[config.mk]
export PLATFORM = asap7
export DESIGN_NAME = hazard_stall_controller_flat
export DESIGN_NICKNAME = d
export VERILOG_FILES = /design/src/rtl/hazard_stall_controller_if.sv /design/src/rtl/hazard_stall_controller.sv /design/src/flat_wrapper.sv
export SDC_FILE = /design/constraint.sdc
export NUM_CORES = 1
export LEC_CHECK = 0
export BUFFER_PORTS_ARGS = -buffer_cell BUFx2_ASAP7_75t_R
export CORE_UTILIZATION = 57
export CORNER = TC
export CTS_BUF_LIST = BUFx2_ASAP7_75t_R BUFx4_ASAP7_75t_R BUFx8_ASAP7_75t_R
export DETAILED_ROUTE_END_ITERATION = 10
export PLACE_DENSITY = 0.84
export SYNTH_ARGS = -nofsm -noshare
export SYNTH_HDL_FRONTEND = slang
export SYNTH_SLANG_ARGS = --single-unit
[constraint.sdc]
# times in ps, capacitances in fF
create_clock -name CLK -period 350 [get_ports CLK]
set_input_delay 35 -clock CLK [delete_from_list [all_inputs] [get_ports CLK]]
set_output_delay 35 -clock CLK [all_outputs]
set_load 2 [all_outputs]
[src/rtl/hazard_stall_controller_if.sv]
// Pipeline-side bundle for the hazard/stall controller: hazard inputs from
// ID/EX and the hold/flush/bubble controls returned to the pipeline registers.
interface hazard_stall_controller_if #(
  parameter int STAT_WIDTH = 32
);
  logic [4:0]            ID_rs1;
  logic [4:0]            ID_rs2;
  logic                  ID_Uses_rs1;
  logic                  ID_Uses_rs2;
  logic                  EX_Mem_Read;
  logic [4:0]            EX_WriteAddress;
  logic                  EX_Branch_Taken;
  logic                  EX_Div_Start;
  logic                  PC_Hold;
  logic                  IF_ID_Hold;
  logic                  IF_ID_Flush;
  logic                  ID_EX_Bubble;
  logic                  ID_EX_Hold;
  logic                  EX_MEM_Bubble;
  logic                  Div_Busy;
  logic                  Div_Done;
  logic [STAT_WIDTH-1:0] Stall_Count;

  // Pipeline side: presents hazard information, consumes controls.
  modport master (
    output ID_rs1, ID_rs2, ID_Uses_rs1, ID_Uses_rs2,
           EX_Mem_Read, EX_WriteAddress, EX_Branch_Taken, EX_Div_Start,
    input  PC_Hold, IF_ID_Hold, IF_ID_Flush, ID_EX_Bubble, ID_EX_Hold,
           EX_MEM_Bubble, Div_Busy, Div_Done, Stall_Count
  );

  // Controller side.
  modport slave (
    input  ID_rs1, ID_rs2, ID_Uses_rs1, ID_Uses_rs2,
           EX_Mem_Read, EX_WriteAddress, EX_Branch_Taken, EX_Div_Start,
    output PC_Hold, IF_ID_Hold, IF_ID_Flush, ID_EX_Bubble, ID_EX_Hold,
           EX_MEM_Bubble, Div_Busy, Div_Done, Stall_Count
  );
endinterface

[src/rtl/hazard_stall_controller.sv]
// Hazard/stall sequencer for the IF/ID, ID/EX and EX/MEM registers: load-use
// bubbles, wrong-path flush on taken branch/jump, front-end freeze for DIV/REM,
// and a saturating count of PC-hold cycles.
//
//   state    | meaning
//   ---------+-----------------------------------------------------------
//   RUN      | normal flow; branch > divide start > load-use priority
//   DIV_WAIT | divide occupying EX; front end frozen until counter hits 0
module hazard_stall_controller #(
  parameter int DIV_LATENCY = 34,
  parameter int STAT_WIDTH  = 32
) (
  input logic                       CLK,
  input logic                       Reset,
  hazard_stall_controller_if.slave  bus
);

  // Counter holds DIV_LATENCY-2 at most; keep at least one bit for latency 2.
  localparam int CW = (DIV_LATENCY <= 2) ? 1 : $clog2(DIV_LATENCY);

  typedef enum logic [1:0] {
    RUN      = 2'b00,
    DIV_WAIT = 2'b01
  } state_e;

  state_e                state_q, state_d;
  logic [CW-1:0]         cnt_q, cnt_d;
  logic [STAT_WIDTH-1:0] stall_cnt_q, stall_cnt_d;

  logic pc_hold, if_id_hold, if_id_flush, id_ex_bubble, id_ex_hold;
  logic ex_mem_bubble, div_busy, div_done;
  logic load_use;

  assign load_use = bus.EX_Mem_Read && (bus.EX_WriteAddress != 5'd0) &&
                    ((bus.ID_Uses_rs1 && (bus.ID_rs1 == bus.EX_WriteAddress)) ||
                     (bus.ID_Uses_rs2 && (bus.ID_rs2 == bus.EX_WriteAddress)));

  // Next-state and control decode; everything forced quiet while Reset is high.
  always_comb begin
    state_d       = state_q;
    cnt_d         = cnt_q;
    pc_hold       = 1'b0;
    if_id_hold    = 1'b0;
    if_id_flush   = 1'b0;
    id_ex_bubble  = 1'b0;
    id_ex_hold    = 1'b0;
    ex_mem_bubble = 1'b0;
    div_busy      = 1'b0;
    div_done      = 1'b0;
    if (!Reset) begin
      unique case (state_q)
        RUN: begin
          if (bus.EX_Branch_Taken) begin
            if_id_flush  = 1'b1;
            id_ex_bubble = 1'b1;
          end else if (bus.EX_Div_Start) begin
            // First EX cycle of the divide; remaining freeze cycles are counted down.
            pc_hold       = 1'b1;
            if_id_hold    = 1'b1;
            id_ex_hold    = 1'b1;
            ex_mem_bubble = 1'b1;
            cnt_d         = CW'(DIV_LATENCY - 2);
            state_d       = DIV_WAIT;
          end else if (load_use) begin
            pc_hold      = 1'b1;
            if_id_hold   = 1'b1;
            id_ex_bubble = 1'b1;
          end
        end
        DIV_WAIT: begin
          div_busy = 1'b1;
          if (cnt_q != '0) begin
            pc_hold       = 1'b1;
            if_id_hold    = 1'b1;
            id_ex_hold    = 1'b1;
            ex_mem_bubble = 1'b1;
            cnt_d         = cnt_q - CW'(1);
          end else begin
            // Result is valid; let it flow into EX/MEM.
            div_done = 1'b1;
            state_d  = RUN;
          end
        end
        default: state_d = RUN;
      endcase
    end
  end

  // Saturating count of cycles in which the PC is held.
  always_comb begin
    stall_cnt_d = stall_cnt_q;
    if (pc_hold && (stall_cnt_q != '1)) stall_cnt_d = stall_cnt_q + STAT_WIDTH'(1);
  end

  // State, divide counter and statistics registers.
  always_ff @(posedge CLK) begin
    if (Reset) begin
      state_q     <= RUN;
      cnt_q       <= '0;
      stall_cnt_q <= '0;
    end else begin
      state_q     <= state_d;
      cnt_q       <= cnt_d;
      stall_cnt_q <= stall_cnt_d;
    end
  end

  assign bus.PC_Hold       = pc_hold;
  assign bus.IF_ID_Hold    = if_id_hold;
  assign bus.IF_ID_Flush   = if_id_flush;
  assign bus.ID_EX_Bubble  = id_ex_bubble;
  assign bus.ID_EX_Hold    = id_ex_hold;
  assign bus.EX_MEM_Bubble = ex_mem_bubble;
  assign bus.Div_Busy      = div_busy;
  assign bus.Div_Done      = div_done;
  assign bus.Stall_Count   = stall_cnt_q;

endmodule
[src/flat_wrapper.sv]
// flat-port wrapper written by rule: the top's interface ports become plain ports
module hazard_stall_controller_flat 
#(
  parameter int DIV_LATENCY = 34,
  parameter int STAT_WIDTH  = 32
)
  (CLK, Reset, bus_ID_rs1, bus_ID_rs2, bus_ID_Uses_rs1, bus_ID_Uses_rs2, bus_EX_Mem_Read, bus_EX_WriteAddress, bus_EX_Branch_Taken, bus_EX_Div_Start, bus_PC_Hold, bus_IF_ID_Hold, bus_IF_ID_Flush, bus_ID_EX_Bubble, bus_ID_EX_Hold, bus_EX_MEM_Bubble, bus_Div_Busy, bus_Div_Done, bus_Stall_Count);
  hazard_stall_controller_if #(.STAT_WIDTH(STAT_WIDTH)) bus_i ();
  input logic CLK;
  input logic Reset;
  input wire logic [$bits(bus_i.ID_rs1)-1:0] bus_ID_rs1;
  input wire logic [$bits(bus_i.ID_rs2)-1:0] bus_ID_rs2;
  input wire logic [$bits(bus_i.ID_Uses_rs1)-1:0] bus_ID_Uses_rs1;
  input wire logic [$bits(bus_i.ID_Uses_rs2)-1:0] bus_ID_Uses_rs2;
  input wire logic [$bits(bus_i.EX_Mem_Read)-1:0] bus_EX_Mem_Read;
  input wire logic [$bits(bus_i.EX_WriteAddress)-1:0] bus_EX_WriteAddress;
  input wire logic [$bits(bus_i.EX_Branch_Taken)-1:0] bus_EX_Branch_Taken;
  input wire logic [$bits(bus_i.EX_Div_Start)-1:0] bus_EX_Div_Start;
  output wire logic [$bits(bus_i.PC_Hold)-1:0] bus_PC_Hold;
  output wire logic [$bits(bus_i.IF_ID_Hold)-1:0] bus_IF_ID_Hold;
  output wire logic [$bits(bus_i.IF_ID_Flush)-1:0] bus_IF_ID_Flush;
  output wire logic [$bits(bus_i.ID_EX_Bubble)-1:0] bus_ID_EX_Bubble;
  output wire logic [$bits(bus_i.ID_EX_Hold)-1:0] bus_ID_EX_Hold;
  output wire logic [$bits(bus_i.EX_MEM_Bubble)-1:0] bus_EX_MEM_Bubble;
  output wire logic [$bits(bus_i.Div_Busy)-1:0] bus_Div_Busy;
  output wire logic [$bits(bus_i.Div_Done)-1:0] bus_Div_Done;
  output wire logic [$bits(bus_i.Stall_Count)-1:0] bus_Stall_Count;
  assign bus_i.ID_rs1 = bus_ID_rs1;
  assign bus_i.ID_rs2 = bus_ID_rs2;
  assign bus_i.ID_Uses_rs1 = bus_ID_Uses_rs1;
  assign bus_i.ID_Uses_rs2 = bus_ID_Uses_rs2;
  assign bus_i.EX_Mem_Read = bus_EX_Mem_Read;
  assign bus_i.EX_WriteAddress = bus_EX_WriteAddress;
  assign bus_i.EX_Branch_Taken = bus_EX_Branch_Taken;
  assign bus_i.EX_Div_Start = bus_EX_Div_Start;
  assign bus_PC_Hold = bus_i.PC_Hold;
  assign bus_IF_ID_Hold = bus_i.IF_ID_Hold;
  assign bus_IF_ID_Flush = bus_i.IF_ID_Flush;
  assign bus_ID_EX_Bubble = bus_i.ID_EX_Bubble;
  assign bus_ID_EX_Hold = bus_i.ID_EX_Hold;
  assign bus_EX_MEM_Bubble = bus_i.EX_MEM_Bubble;
  assign bus_Div_Busy = bus_i.Div_Busy;
  assign bus_Div_Done = bus_i.Div_Done;
  assign bus_Stall_Count = bus_i.Stall_Count;
  hazard_stall_controller #(.DIV_LATENCY(DIV_LATENCY), .STAT_WIDTH(STAT_WIDTH)) u_core (.CLK(CLK), .Reset(Reset), .bus(bus_i));
endmodule
==> summary.md, run 1 <==
| Metric | Value |
|---|---|
| CP endpoint kind | output pin |
| Final worst clock skew | 5.79 ps |
| First-pass GRT wire length | 1190 um |
| Syn-to-layout area delta | 20.1% |
| Vias in the first global route | 2,700 |
| # setup viols final | 0 |
| Clk slew on worst S/H paths | 34 ps |
| P_sw | 0.0666 mW |
| CTS Root Cell | BUFx2 |
| Warnings, synthesis | 1 |
| Crit Path Max Fanout | 5 |
| CTS sink count | 39 |
| HP Class | primary input to register |
| Crit path max-delay family | simple AND/OR/NAND/NOR gates |
| Ant diodes | 0 |
| Synth async-reset ratio | 0 |
| Clock Tree Buf Depth | 2 |
| RR Startpoint | u_core.cnt_q[2] |
| I/O pins | 62 |
| Post-DRT Antenna Nets | 0 |
| Status | complete, no violations |
| Ys flop type | DFFHQNx1 |
| GPL Wtd Cong | 0.556 |
| Slew at the pin closest to its max-slew limit | 133 ps |
| Starting Density | 0.583 |
| Slowest-stage cell, CP | DFFHQNx1 |
| Slew Viols, Final | 0 |
| Final global-route overflow total | 0 |
| #FFs+latches synth | 39 |
| Die Area | 98.9 um2 |
| DRT iter0 DRCs | between 60 and 70 |
| Sw Share | 0.275 |
| FMAX | about 3 GHz |
| Gr usage total | 0.0919 |
| Die width | 9.94 um |
| Period utilisation layout | 0.953 |
| Clk network pwr share | 0.260 |
| Setup TNS | 0 ps |
| Tmin final | between 300 and 400 ps |
| Largest net degree at the start of global routing | 28 |
| Final wirelength | between 700 and 800 um |
| Vias/cell | 6.62 |
| Fill cell count | 336 |
| Combinational Power Share | 0.180 |
| Row count | 29 |
| Worst endpoint required time | 315 ps |
| Detailed Place HPWL | 567 um |
| Critical path startpoint category | register |
| Post-synthesis net count | 310 |
| VDD IR max | 1810 uV |
| CP Data Arrival Time | 299 ps |
| WS Path Type | register to output pin |
| Htree depth | 2 |
| Die Ht | approximately 9.9 um |
| Port Buf Inserts | 61 |
| Core footprint | 61.7 um2 |
| Worst setup path startpoint | u_core.cnt_q[2] |
| Relative slew slack | 0.585 |
| CTS tree | done |
| Final core occ | 0.700 |
| Leak | about 40 nW |
| Synth cell types | 36 |
| CP Cell Sequence | AND5x2 -> AND3x1 -> OR3x1 -> OA21x2 -> INVx1 -> BUFx2 |
| Bufs and invs on worst path | 2 |
| Sequential cell fraction of total power | 0.559 |
| # nets final | 386 |
| Via count | 2,799 |
| Most frequent cells in the layout | 69 x BUFx2, 43 x INVx1, 39 x DFFHQNx1 |
| Final Hold Fails | 0 |
| Mapped cell area | 36.0 um2 |
| Crit-path max cell delay | 69 ps |
| Most common cell after layout, fill and taps aside | BUFx2 |
| # Max-Cap Violations | 0 |
| Hold Slack | 13.7 ps |
| DRC errors left | 0 |
| Cells after synthesis | 288 |
| Total power density per cell area | 5600 mW/mm2 |
| Pre-antenna DRT Iters | 4 |
| Hold_sp | Reset |
| RSZ-0062 raised after global routing | no |
| Mean Syn Cell Area | 0.125 um2 |
| Share of cells above drive strength 1 | 0.397 |
| Postcts setup bufs | 0 |
| Sequential element share of the synthesized area | 0.316 |
| DR WL/cell | around 1.7 um |
| Total CTS buffers | 5 |
| Clock latency on the worst-skew pair | 54 ps |
| Cell-internal power | 0.176 mW |
per-layer routing:
layer,part of all wire,wire (um),track usage
M2,0.35,247,0.188
M3,0.50,351,0.187
M4,0.13,90,0.0492
M5,0.025,18,0.0229
M6,0,0,0
M7,0,0,0
worst register-to-register path: stages (launching register included):
cell	delay (ps)
DFFHQNx1	69
AND5x2	53
AND3x1	31
OR3x1	32
AO211x2	63
BUFx3	34
OAI21x1	9
OA211x2	37
metrics by stage:
stage               cells  setup slack (ps)  cell area [um2]  power, mW
CTS                   423              13.7             43.2      0.243
finish                423              16.4             43.2      0.242
floorplan             288              31.5             36.0      0.175
global placement      414              35.5             42.6      0.184
detailed placement    414              27.9             42.6      0.185
global route          423              2.87             43.2      0.249
synthesized netlist by cell type (2+ instances only):
| master | instances | share of area |
|---|---|---|
| OA21x2 | 7 | 0.020 |
| AND4x1 | 13 | 0.037 |
| BUFx3 | 2 | 0.0049 |
| BUFx2 | 10 | 0.020 |
| AO221x1 | 2 | 0.0081 |
| INVx1 | 43 | 0.052 |
| OR4x1 | 9 | 0.026 |
| OA211x2 | 5 | 0.016 |
| AND5x1 | 2 | 0.0065 |
| AOI221x1 | 2 | 0.011 |
| BUFx6f | 4 | 0.016 |
| NOR2x1 | 17 | 0.041 |
| DFFHQNx1 | 39 | 0.32 |
| XNOR2x2 | 11 | 0.049 |
| AOI211x1 | 10 | 0.049 |
| AO21x1 | 15 | 0.036 |
| OR3x1 | 23 | 0.056 |
| OR5x1 | 2 | 0.0065 |
| AOI21x1 | 5 | 0.016 |
| OAI21x1 | 5 | 0.016 |
| AND3x2 | 5 | 0.014 |
| AND3x1 | 16 | 0.039 |
| OR2x2 | 14 | 0.034 |
| NOR3x1 | 6 | 0.027 |
| NAND2x1 | 8 | 0.019 |
| AND2x2 | 3 | 0.0073 |
layout make-up:
class | instances | area [um2] | share of cell area
Clock inverter | 1 | 0.0583 | 0.00135
Multi-Input combinational cell | 188 | 20.9 | 0.484
Sequential cell | 39 | 11.4 | 0.263
Clock buffer | 7 | 0.510 | 0.0118
Tap cell | 58 | 1.69 | 0.0391
Timing Repair Buffer | 86 | 6.74 | 0.156
Inverter | 44 | 1.94 | 0.0449
state kept, by name (all words and copies together) (netlist names):
signal and count:
u_core.state_q 1, u_core.cnt_q 6, u_core.bus.Stall_Count 32
path summary, 6_finish.rpt:
kind                                      to  slack (ps)  cells after the start
setup reg to reg  u_core.bus.Stall_Count[23]          20                      7
hold / removal               u_core.cnt_q[3]          14                      3
hold reg to reg   u_core.bus.Stall_Count[31]          57                      1
setup / recovery                 bus_PC_Hold          16                      6
power by group through the flow:
| stage | Clock, mW | Combinational [mW] | Sequential, mW |
|---|---|---|---|
| 6_report | 0.0631 | 0.0436 | 0.136 |
| 5_1_grt | 0.0680 | 0.0455 | 0.136 |
| 4_1_cts | 0.0639 | 0.0436 | 0.135 |
| 3_5_place_dp | 0 | 0.0434 | 0.142 |
| 3_3_place_gp | 0 | 0.0428 | 0.142 |
| 2_1_floorplan | 0 | 0.0335 | 0.142 |
cell families after synthesis:
| group | count (synthesis) | share of synthesized area |
|---|---|---|
| buffers and inverters | 61 | 0.103 |
| AND/OR/NAND/NOR | 121 | 0.334 |
| XOR/XNOR | 11 | 0.0490 |
| flip-flops | 39 | 0.316 |
| AO/OA/AOI/OAI | 56 | 0.198 |
repair_timing:
item                      CTS  global route
hold buffers                1             0
gates resized for setup     0             0
hold endpoints to repair    3             0
(Power assumes the default switching activity.)
==> run 2: changes to the inputs <==
--- a/config.mk
+++ b/config.mk
@@ -10,6 +10,7 @@
 export CORNER = TC
 export CTS_BUF_LIST = BUFx2_ASAP7_75t_R BUFx4_ASAP7_75t_R BUFx8_ASAP7_75t_R
 export DETAILED_ROUTE_END_ITERATION = 10
+export MAX_ROUTING_LAYER = M5
 export PLACE_DENSITY = 0.84
 export SYNTH_ARGS = -nofsm -noshare
 export SYNTH_HDL_FRONTEND = slang
==> summary.md, run 2 (synthesis gave the netlist of run 1 again) <==
| Metric | Value |
|---|---|
| Worst Hold End | u_core.cnt_q[0] |
| Setup TNS | 0 ps |
| Post-CTS resize count | 0 |
| Share of cells above drive strength 1 | 0.397 |
| # Max-Cap Violations | 0 |
| Clk slew on worst S/H paths | approximately 35 ps |
| CTS Root Cell | BUFx2 |
| Row count | 29 |
| Pre-antenna DRT Iters | 4 |
| Tmin final | 334 ps |
| R2r endpoint | u_core.bus.Stall_Count[23] |
| Htree depth | 2 |
| Port Buf Inserts | 61 |
| WS Path Type | register to output pin |
| DRT iter0 DRCs | 43 |
| HP Class | primary input to register |
| DR WL/cell | 1.69 um |
| Final core occ | 0.700 |
| Starting Density | 0.583 |
| Detailed Place HPWL | 566 um |
| Largest register FFs | 32 |
| Hold buffer count at cts | 1 |
| Final wirelength | 716 um |
| GPL Wtd Cong | about 0.58 |
| Reg2reg setup slack | 20 ps |
| Final global-route overflow total | 0 |
| Placed Cells incl. Taps | 414 |
| RR Startpoint | u_core.cnt_q[2] |
| First-pass GRT wire length | 1200 um |
| Crit Path Max Fanout | 5 |
| Worst endpoint required time | 315 ps |
| Gr usage total | 0.119 |
| Total power density per cell area | 5610 mW/mm2 |
| Clock latency on the worst-skew pair | 53 ps |
| Die width | 9.94 um |
| DRC errors left | 0 |
| Via count | 2,824 |
| Vias/cell | between 6 and 7 |
| Die Area | slightly below 100 um2 |
| Hold_sp | Reset |
| Largest net degree at the start of global routing | 28 |
| Slew at the pin closest to its max-slew limit | between 100 and 150 ps |
| Power Total | 0.242 mW |
| Leak | 40.1 nW |
| CTS sink count | 39 |
| Postcts setup bufs | 0 |
| Critical path startpoint category | register |
| CP Data Arrival Time | between 200 and 300 ps |
| FMAX | 3.00 GHz |
| Layout Cells excl Fill | 423 |
| Die Ht | 9.94 um |
| Worst Reg-to-Reg Cells | 7 |
| Most common cell after layout, fill and taps aside | BUFx2 |
| Slew Viols, Final | 0 |
| # nets final | ~390 |
| RSZ-0062 raised after global routing | no |
| Relative slew slack | 0.570 |
| Final Hold Fails | 0 |
| Hold Path Cell Cnt | 3 |
| Period utilisation layout | 0.954 |
| Vias in the first global route | 2,756 |
| # setup viols final | 0 |
| Core footprint | 61.7 um2 |
| Status | complete, no violations |
| CTS tree | done |
| VDD IR max | roughly 1400 uV |
| Clock Tree Buf Depth | 2 |
| Most frequent cells in the layout | 69 x BUFx2, 43 x INVx1, 39 x DFFHQNx1 |
| Total CTS buffers | 5 |
| I/O pins | 62 |
| Ant diodes | 0 |
| CP endpoint kind | output pin |
| Post-DRT Antenna Nets | 0 |
| Syn-to-layout area delta | 20.1% |
| Final worst clock skew | 5.06 ps |
[run 2: cell counts in the layout (fill, tap and decap cells not counted)]
No cell type changed its count.
[run 2: area by class of cell]
type | count | area, um2
sequential | 39 | 11.4
multi-input combinational | 188 | 20.9
timing repair buffer | 86 | 6.74
clock inverter | 1 | 0.0583
tap | 58 | 1.69
clock buffer | 7 | 0.510
fill | 350 | 18.5
inverter | 44 | 1.94
[run 2: how the worst max path moves through the flow]
stage	startpoint	end	slack (ps)	depth (start not counted)
3_5_place_dp	u_core.cnt_q[2]	u_core.bus.Stall_Count[17]	27	7
6_report	u_core.cnt_q[2]	bus_IF_ID_Hold	16	6
4_1_cts	u_core.cnt_q[2]	bus_IF_ID_Hold	16	6
2_1_floorplan	u_core.bus.Stall_Count[12]	u_core.bus.Stall_Count[28]	31	8
3_3_place_gp	u_core.bus.Stall_Count[13]	u_core.bus.Stall_Count[23]	36	7
5_1_grt	u_core.cnt_q[2]	bus_IF_ID_Hold	3	6
[run 2: stage by stage]
stage | area [um2] | worst slack [ps] | hold slack [ps]
2_1_floorplan | 36.0 | 31.5 | 52.9
3_3_place_gp | 42.6 | 35.6 | 58.0
3_5_place_dp | 42.6 | 27.3 | 59.2
4_1_cts | 43.2 | 16.2 | 11.6
5_1_grt | 43.2 | 3.25 | 10.2
6_report | 43.2 | 16.2 | 14.1
[run 2: critical path, cell delays in order, from the launching register on]
cell and delay, ps:
DFFHQNx1 69, AND5x2 52, AND3x1 30, OR3x1 32, OA21x2 28, INVx1 10
BUFx2 23
[run 2: power by group]
part / internal (mW) / switching [mW]
combinational: 0.0211 / 0.0225
sequential: 0.134 / 0.00193
clock: 0.0209 / 0.0423
[run 2: layer usage]
metal	up-vias	global-route usage	routed length (um)
M4	26	0.0356	66
M1	1150	-	-
M6	0	-	0
M3	135	0.185	355
M2	1513	0.200	277
M7	-	-	0
M5	0	0.0246	18
==> run 3: changes to the inputs <==
--- a/config.mk
+++ b/config.mk
@@ -6,12 +6,13 @@
 export NUM_CORES = 1
 export LEC_CHECK = 0
 export BUFFER_PORTS_ARGS = -buffer_cell BUFx2_ASAP7_75t_R
-export CORE_UTILIZATION = 57
+export CORE_MARGIN = 1.2
+export CORE_UTILIZATION = 47
 export CORNER = TC
 export CTS_BUF_LIST = BUFx2_ASAP7_75t_R BUFx4_ASAP7_75t_R BUFx8_ASAP7_75t_R
 export DETAILED_ROUTE_END_ITERATION = 10
 export MAX_ROUTING_LAYER = M5
-export PLACE_DENSITY = 0.84
+export PLACE_DENSITY = 0.72
 export SYNTH_ARGS = -nofsm -noshare
 export SYNTH_HDL_FRONTEND = slang
 export SYNTH_SLANG_ARGS = --single-unit
==> summary.md, run 3 (synthesis gave the netlist of run 1 again) <==
| Metric | Value |
|---|---|
| Status | complete, no violations |
| Final wirelength | slightly below 700 um |
| RSZ-0062 raised after global routing | no |
| Final worst clock skew | between 6 and 7 ps |
| Crit-path max cell delay | 69 ps |
| Cell-internal power | 0.174 mW |
| Row count | 31 |
| Period utilisation layout | 0.953 |
| Slew at the pin closest to its max-slew limit | 88.9 ps |
| Bufs and invs on worst path | 2 |
| Die width | 11.1 um |
| M3 usage | 0.133 |
| Largest register FFs | 32 |
| Sequential cell fraction of total power | 0.557 |
| CTS sink count | 39 |
| Critical path startpoint category | register |
| Largest net degree at the start of global routing | 39 |
| Via count | 2,752 |
| Vias/cell | 6.44 |
| P_sw | 0.0692 mW |
| Slowest-stage cell, CP | DFFHQNx1 |
| Share of cells above drive strength 1 | 0.397 |
| DR WL/cell | roughly 1.6 um |
| Clk network pwr share | 0.266 |
| Ant diodes | 0 |
| Htree depth | 2 |
| Instance count on the critical path | 6 |
| DRT iter0 DRCs | 81 |
| Combinational Power Share | 0.177 |
| Vias in the first global route | 2,654 |
| Most common cell after layout, fill and taps aside | BUFx2 |
| HP Class | primary input to register |
| FMAX | 3.00 GHz |
| Die Area | 124 um2 |
| Relative slew slack | 0.722 |
| Hold buffer count at cts | 1 |
| # nets final | 386 |
| FF/Latch Area | 11.4 um2 |
| Clock latency on the worst-skew pair | 55 ps |
| Power Total | 0.243 mW |
| Leak | 39.9 nW |
| Fill cell count | roughly 430 |
| CTS Root Cell | BUFx2 |
| Multi-input logic area | 20.9 um2 |
| CP endpoint kind | output pin |
| Post-DRT Antenna Nets | 0 |
| VDD IR max | around 1700 uV |
| Die Ht | 11.1 um |
| Gr usage total | 0.0905 |
| Crit path max-delay family | simple AND/OR/NAND/NOR gates |
| Top Usage Layer GRT | M2 |
| M4 wire len | between 60 and 70 um |
| Crit Path Max Fanout | 5 |
| Worst endpoint required time | 315 ps |
| Pre-antenna DRT Iters | 2 |
| M4 usage | 0.0283 |
| Final global-route overflow total | 0 |
| CTS tree | done |
| WS Path Type | register to output pin |
| Hold Path Cell Cnt | 3 |
| Final Hold Fails | 0 |
| # Max-Cap Violations | 0 |
| Total CTS buffers | 5 |
| CP Data Arrival Time | 298 ps |
| GPL Wtd Cong | 0.634 |
| Clock Tree Buf Depth | 2 |
| CP Cell Sequence | AND5x2 -> AND3x1 -> OR3x1 -> OA21x2 -> INVx1 -> BUFx2 |
| Sw Share | 0.284 |
| Post-CTS resize count | 0 |
| Total power density per cell area | roughly 5600 mW/mm2 |
| Most frequent cells in the layout | 68 x BUFx2, 43 x INVx1, 39 x DFFHQNx1 |
| DRC errors left | 0 |
| Postcts setup bufs | 0 |
| Detailed Place HPWL | roughly 550 um |
| Worst Reg-to-Reg Cells | 7 |
| Slew Viols, Final | 0 |
| # setup viols final | 0 |
| M2 GRT Util | 0.160 |
| Tmin final | approximately 330 ps |
| Port Buf Inserts | 61 |
| First-pass GRT wire length | 1150 um |
| M3 WL | between 300 and 400 um |
| Starting Density | 0.494 |
| Clk slew on worst S/H paths | 37 ps |
| Core footprint | 72.8 um2 |
| Setup TNS | 0 ps |
| M2 Wirelength | 295 um |
| I/O pins | 62 |
| Syn-to-layout area delta | 20.3% |
run 3: cell types whose count changed in the layout (fill, tap and decap cells not counted), sizes merged:
cell	change
BUF	-1
INV	+1
run 3: worst register-to-register path: cells and delay by family (launching register included):
family,cells,stage delay [ps]
buffers and inverters,1,38
AOI/OAI and AO/OA,2,57
DFF,1,69
and+or+nand+nor,4,153
run 3: area by class of cell:
class                   count  share of cell area
multi-input cells         188               0.483
flip-flops and latches     39               0.263
repair buffers             86               0.154
inverters                  44              0.0448
well taps                  62              0.0418
clock buffers               6              0.0101
clock inverters             2             0.00337
run 3: per-stage QoR:
step	hold slack [ps]	worst slack [ps]	std cells	util	cell area [um2]
floorplan	52.9	31.5	288	-	36.0
global placement	57.8	35.2	418	0.586	42.6
detailed placement	57.9	29.5	418	0.586	42.6
CTS	13.3	15.6	427	0.595	43.3
global route	13.1	3.54	427	0.595	43.3
finish	16.4	16.5	427	0.595	43.3
run 3: power by group through the flow:
stage | logic [mW] | clock network (mW) | registers [mW]
6_report | 0.0431 | 0.0647 | 0.135
2_1_floorplan | 0.0335 | 0 | 0.142
3_5_place_dp | 0.0430 | 0 | 0.141
4_1_cts | 0.0433 | 0.0649 | 0.135
5_1_grt | 0.0452 | 0.0688 | 0.136
3_3_place_gp | 0.0427 | 0 | 0.142
run 3: path summary, 6_finish.rpt:
kind / slack [ps] / from / to
worst max register to register: 22 / u_core.cnt_q[2] / u_core.bus.Stall_Count[17]
worst max-delay path: 17 / u_core.cnt_q[2] / bus_PC_Hold
worst min register to register: 57 / u_core.bus.Stall_Count[31] / u_core.bus.Stall_Count[31]
worst min-delay path: 16 / Reset / u_core.cnt_q[3]
run 3: metal layers:
metal / up-vias / part of all wire
M7: - / 0
M6: 0 / 0
M5: 0 / 0.027
M4: 24 / 0.091
M3: 143 / 0.45
M2: 1435 / 0.43
M1: 1150 / -
